--- src/rtl/seq_divider_if.sv ---
// seq_divider_if: set/ready handshake bundle between the lab controller and the divider
interface seq_divider_if #(parameter int N = 4);
  logic         set;
  logic [N-1:0] a;
  logic [N-1:0] b;
  logic         ready;
  logic [N-1:0] q;
  logic [N-1:0] r;
  logic         div_by_zero;
  modport master (output set, a, b, input ready, q, r, div_by_zero);
  modport slave (input set, a, b, output ready, q, r, div_by_zero);
endinterface

--- src/rtl/seq_divider.sv ---
// seq_divider: restoring unsigned divider, one quotient bit per clock, MSB first
module seq_divider #(parameter int N = 4) (
  input logic         clk,
  input logic         rst_n,
  seq_divider_if.slave bus
);
  localparam int CW = (N > 2) ? $clog2(N) : 1;
  typedef enum logic [1:0] {IDLE = 2'd0, RUN = 2'd1, DONE = 2'd2} state_t;
  state_t        state;
  logic [N-1:0]  dq;
  logic [N-1:0]  dv;
  logic [N-1:0]  rem;
  logic [CW-1:0] cnt;
  logic          zero;
  logic [N:0]    t;
  logic [N:0]    diff;
  logic          ge;
  // trial remainder: shift the next dividend bit into the partial remainder and try the subtract
  always_comb begin
    t    = {rem, dq[N-1]};
    diff = t - {1'b0, dv};
    ge   = t >= {1'b0, dv};
  end
  // control FSM and datapath; dq holds the latched dividend, which is also the zero-divide remainder
  always_ff @(posedge clk) begin
    if (!rst_n) begin
      state           <= IDLE;
      dq              <= '0;
      dv              <= '0;
      rem             <= '0;
      cnt             <= '0;
      zero            <= 1'b0;
      bus.ready       <= 1'b0;
      bus.q           <= '0;
      bus.r           <= '0;
      bus.div_by_zero <= 1'b0;
    end else begin
      bus.ready <= 1'b0;
      case (state)
        IDLE: if (bus.set) begin
          dq    <= bus.a;
          dv    <= bus.b;
          rem   <= '0;
          cnt   <= CW'(N - 1);
          zero  <= bus.b == '0;
          state <= (bus.b == '0) ? DONE : RUN;
        end
        RUN: begin
          dq    <= {dq[N-2:0], ge};
          rem   <= ge ? diff[N-1:0] : t[N-1:0];
          cnt   <= cnt - 1'b1;
          state <= (cnt == '0) ? DONE : RUN;
        end
        DONE: begin
          bus.q           <= zero ? '1 : dq;
          bus.r           <= zero ? dq : rem;
          bus.div_by_zero <= zero;
          bus.ready       <= 1'b1;
          state           <= IDLE;
        end
        default: state <= IDLE;
      endcase
    end
  end
endmodule

--- src/flat_wrapper.sv ---
// flat-port wrapper written by rule: the top's interface ports become plain ports
module seq_divider_flat 
#(parameter int N = 4)
  (clk, rst_n, bus_set, bus_a, bus_b, bus_ready, bus_q, bus_r, bus_div_by_zero);
  seq_divider_if #(.N(N)) bus_i ();
  input logic clk;
  input logic rst_n;
  input wire logic [$bits(bus_i.set)-1:0] bus_set;
  input wire logic [$bits(bus_i.a)-1:0] bus_a;
  input wire logic [$bits(bus_i.b)-1:0] bus_b;
  output wire logic [$bits(bus_i.ready)-1:0] bus_ready;
  output wire logic [$bits(bus_i.q)-1:0] bus_q;
  output wire logic [$bits(bus_i.r)-1:0] bus_r;
  output wire logic [$bits(bus_i.div_by_zero)-1:0] bus_div_by_zero;
  assign bus_i.set = bus_set;
  assign bus_i.a = bus_a;
  assign bus_i.b = bus_b;
  assign bus_ready = bus_i.ready;
  assign bus_q = bus_i.q;
  assign bus_r = bus_i.r;
  assign bus_div_by_zero = bus_i.div_by_zero;
  seq_divider #(.N(N)) u_core (.clk(clk), .rst_n(rst_n), .bus(bus_i));
endmodule
--- config.mk ---
export PLATFORM = ihp-sg13g2
export DESIGN_NAME = seq_divider_flat
export DESIGN_NICKNAME = d
export VERILOG_FILES = /design/src/rtl/seq_divider_if.sv /design/src/rtl/seq_divider.sv /design/src/flat_wrapper.sv
export SDC_FILE = /design/constraint.sdc
export NUM_CORES = 1
export LEC_CHECK = 0
export ABC_AREA = 1
export BUFFER_PORTS_ARGS = -buffer_cell sg13g2_buf_2
export CAP_MARGIN = 10
export CORE_ASPECT_RATIO = 1.1
export CORE_MARGIN = 35
export CORE_UTILIZATION = 25
export DETAILED_ROUTE_END_ITERATION = 6
export PLACE_DENSITY = 0.52
export SYNTH_ARGS = -nofsm -noshare
export SYNTH_HDL_FRONTEND = slang
export SYNTH_SLANG_ARGS = --single-unit
--- constraint.sdc ---
create_clock -name clk -period 2.4 [get_ports clk]
set_input_delay 0.36 -clock clk [delete_from_list [all_inputs] [get_ports clk]]
set_output_delay 0.36 -clock clk [all_outputs]
set_load 0.01 [all_outputs]
==> impl_summary.txt <==
----------------------------------------------------
[Status]
  Result of the run ... finished clean

[Setup path]
  Slowest CP cell ... sg13g2_dfrbpq_1
  Beginning of the worst register-to-register path ... u_core.dq[3]
  Number of buffers and inverters on the critical path ... 0
  FF-to-FF End ... u_core.rem[0]
  Depth of the worst register-to-register path ... 10
  Top cell family by delay on the critical path ... simple AND/OR/NAND/NOR gates
  Data arrival time of the worst path ... 1.17 ns
  Largest fanout on the critical path ... 6
  Largest stage delay on the critical path ... 0.25 ns
  Kind of end point of the critical path ... flip-flop
  Reg-to-reg slack, setup ... 1.31 ns
  Data required time at the worst endpoint ... 2.47 ns
  Startpoint type of the worst setup path ... flip-flop
  Worst setup path category ... flip-flop to flip-flop
  List of cells traversed by the critical path ... nor2_2 -> o21ai_1 -> nand2_1 -> nand2_2 -> nand2_2 -> nand2_2 -> nand2_1 -> nand2_1 -> nand3_1 -> a21oi_1

[Timing]
  Share of the cycle needed by the critical path after routing ... 45.52%
  Clock Skews ... 0.006718 ns
  Max Fclk ... 0.9154 GHz
  Final setup TNS ... 0 ns
  Setup repair after global routing missed its margin ... no
  Number of failing hold endpoints at the final stage ... 0
  Max-fanout violation count ... 0
  Final number of max-transition violations ... 0
  Slew Limit Headroom ... 88.06%
  Fin crit period ... 1.092 ns
  Final setup slack of the worst path ... 1.308 ns
  Finish-stage setup viols ... 0
  Slew @ Worst Pin ... 0.2995 ns

[Routing]
  DRC violation count after routing ... 0
  WL/cell ... 22.33 um
  Detail-routed via count per cell ... 5.142
  Total detailed-routing wirelength ... 4.735 mm
  Total vias in the final route ... 1090
  Number of antenna-violating nets in the routed design ... 0
  Number of DRC markers in iteration 0 ... 29
  Length of the first detailed-routing pass in iterations ... 4

[Clock network]
  Clock tree root driver cell ... sg13g2_buf_4
  Skew-Pair Late Insertion Delay ... 0.20 ns
  CTS clock-pin slew for the worst setup and hold paths ... 0.05 ns
  CTS Buffer Depth ... 2
  Number of clock buffers inserted by TritonCTS ... 5
  Buffer count from post-CTS setup fixing ... 0
  Total of cells resized after clock tree synthesis ... 0
  Number of hold buffers added after CTS ... 0
  H-tree levels ... 2
  Clk sink count ... 27
  TritonCTS clock tree ... built

[Yosys]
  Mean instance size in the synthesized netlist ... 15.39 um2
  Area share of the leading cell type in the synthesized netlist ... 53.72%
  Post-synthesis instance area ... 0.002462 mm2
  Commonest cells in the synthesized netlist ... 29 x sg13g2_a21oi_1, 27 x sg13g2_dfrbpq_1, 20 x sg13g2_o21ai_1
  Cell type with the highest aggregate area in the netlist ... sg13g2_dfrbpq_1
  Top FF cell, synth ... sg13g2_dfrbpq_1
  Post-synthesis sequential element count ... 27
  Synth warnings ... 1
  Dominant cell by count in the synthesized netlist ... sg13g2_a21oi_1
  Area contributors post-synth ... sg13g2_dfrbpq_1 54%, sg13g2_a21oi_1 11%, sg13g2_o21ai_1 7.4%
  Sequential fraction of the synthesis area ... 53.72%
  Count of mapped cells out of synthesis ... 160
  Number of distinct library cells after synthesis ... 20

[Job]
  Max-capacitance violation count ... 0

[Cells and area]
  Post-route non-filler standard cell count ... 212
  Area of the multi-input gates ... 967.1 um2
  Register cell area after layout ... 0.001323 mm2
  Signed area change from the synthesized netlist to the final layout ... 17.54%
  Total number of nets in the final design ... 224
  Share of layout cells above drive strength 1 ... 15.09%
  # fillers ... 662
  Post-route standard cell area excluding fillers ... 0.002894 mm2
  N_diodes ... 0

[Floorplanning]
  Vertical extent of the die ... 174.1 um
  Initial Utilization ... 26.49%
  Width of the chip ... 164.6 um
  Number of well-tap cells placed ... 0
  Standard-cell rows ... 26
  IO Count ... 21
  Area inside the core boundary ... 0.009293 mm2
  Floorplan die area ... 0.02866 mm2

[Global route]
  GRT Overall Usage ... 2.304%
  Global-route wire length before repair ... 7.336 mm
  Largest net degree at the start of global routing ... 9
  GR Overflow Total ... 0
  Vias in the first global route ... 1172
  Initial antenna violation count ... 0

[Power]
  Switching power ... 0.1936 mW
  Switching power share of the total ... 20.09%
  Internal power ... 0.7698 mW
  Portion of total power attributed to sequential cells ... 69.8%
  Leakage component of the power ... 399.9 nW
  Pwr dens ... 333.0 mW/mm2
  Portion of total power attributed to combinational logic ... 12.1%
  IR drop worst, VDD ... 0.002308 V
  Clock share of power ... 18.1%
  Final Power ... 0.9638 mW

[Min path]
  Number of cells traversed by the worst hold path ... 2
  Hold Path Sink ... u_core.dv[1]
  Class of the most critical hold timing path ... flip-flop to flip-flop
  Worst Hold Launch ... u_core.dv[1]

[Placement]
  Placed cell areas ... 0.002816 mm2
  Pre-CTS setup slack ... 1.308 ns
  Number of port buffers ... 20
  Detailed Place HPWL ... 3.852 mm
  Routability Congestion ... 0.4771
  Placed Cells incl. Taps ... 206

----------------------------------------------------
## per-stage QoR
stage / util, % / hold WS [ns]
finish: 31.14 / 0.2998
global route: 31.14 / 0.3167
CTS: 31.14 / 0.3039
detailed placement: 30.30 / 0.2885
global placement: 30.30 / 0.2885
floorplan: - / 0.2705
## worst register-to-register path: cells and delay by family (launching register included)
kind             cells  stage delay, ns
flip-flops           1            0.25
AO/OA/AOI/OAI        2            0.21
AND/OR/NAND/NOR      8            0.52
## worst max path at each step
stage	start	cells after the start	slack, ns	endpoint
after global routing	u_core.dq[3]	10	1.21	u_core.dq[0]
after CTS	u_core.dq[3]	10	1.31	u_core.rem[0]
after detailed placement	bus_set	6	1.31	u_core.dq[1]
after floorplan	u_core.dq[3]	10	1.46	u_core.rem[0]
after global placement	u_core.dq[3]	10	1.32	u_core.rem[0]
final	u_core.dq[3]	10	1.31	u_core.rem[0]
## power by group through the flow
stage	clock network (mW)	registers [mW]	logic, mW
floorplan	0	0.675	0.0884
detailed placement	0	0.682	0.118
CTS	0.184	0.673	0.118
global placement	0	0.682	0.117
finish	0.175	0.672	0.117
global route	0.196	0.675	0.134
## final cells by class
| cell class | count | share of cell area, % |
|---|---|---|
| Multi-Input combinational cell | 107 | 33.42 |
| Timing Repair Buffer | 25 | 7.524 |
| Clock buffer | 5 | 2.508 |
| Tie cell | 27 | 6.771 |
| Inverter | 20 | 3.887 |
| Clock inverter | 1 | 0.1881 |
| Sequential cell | 27 | 45.71 |
## state kept, by name (all words and copies together) (netlist names)
name	count
u_core.bus.q	4
u_core.bus.r	4
u_core.dq	4
u_core.dv	4
u_core.rem	4
u_core.cnt	2
u_core.state	2
u_core.bus.div_by_zero	1
u_core.bus.ready	1
u_core.zero	1
## per-layer routing
| metal | wire length, um | vias to the layer above | global-route usage [%] |
|---|---|---|---|
| Metal5 | 0 | - | 0 |
| Metal4 | 85 | 0 | 0 |
| Metal3 | 1951 | 12 | 3.595 |
| Metal2 | 2698 | 441 | 5.822 |
| Metal1 | - | 637 | - |
## cell families after synthesis
family / share of synthesized area (%)
other: 0.2948
AND/OR/NAND/NOR: 16.21
flip-flops: 53.72
XOR/XNOR: 1.769
buffers and inverters: 6.706
AO/OA/AOI/OAI: 21.29
## cells in the final DEF, fill, tap and decap left out, drive strengths merged, types with 4 or more instances in the layout
cell,n
buf,30
o21ai,20
a221oi,4
inv,21
nand3,6
a21oi,29
nor2,14
tiehi,27
nand2,22
dfrbpq,27
Power figures use the tool's default switching activity.
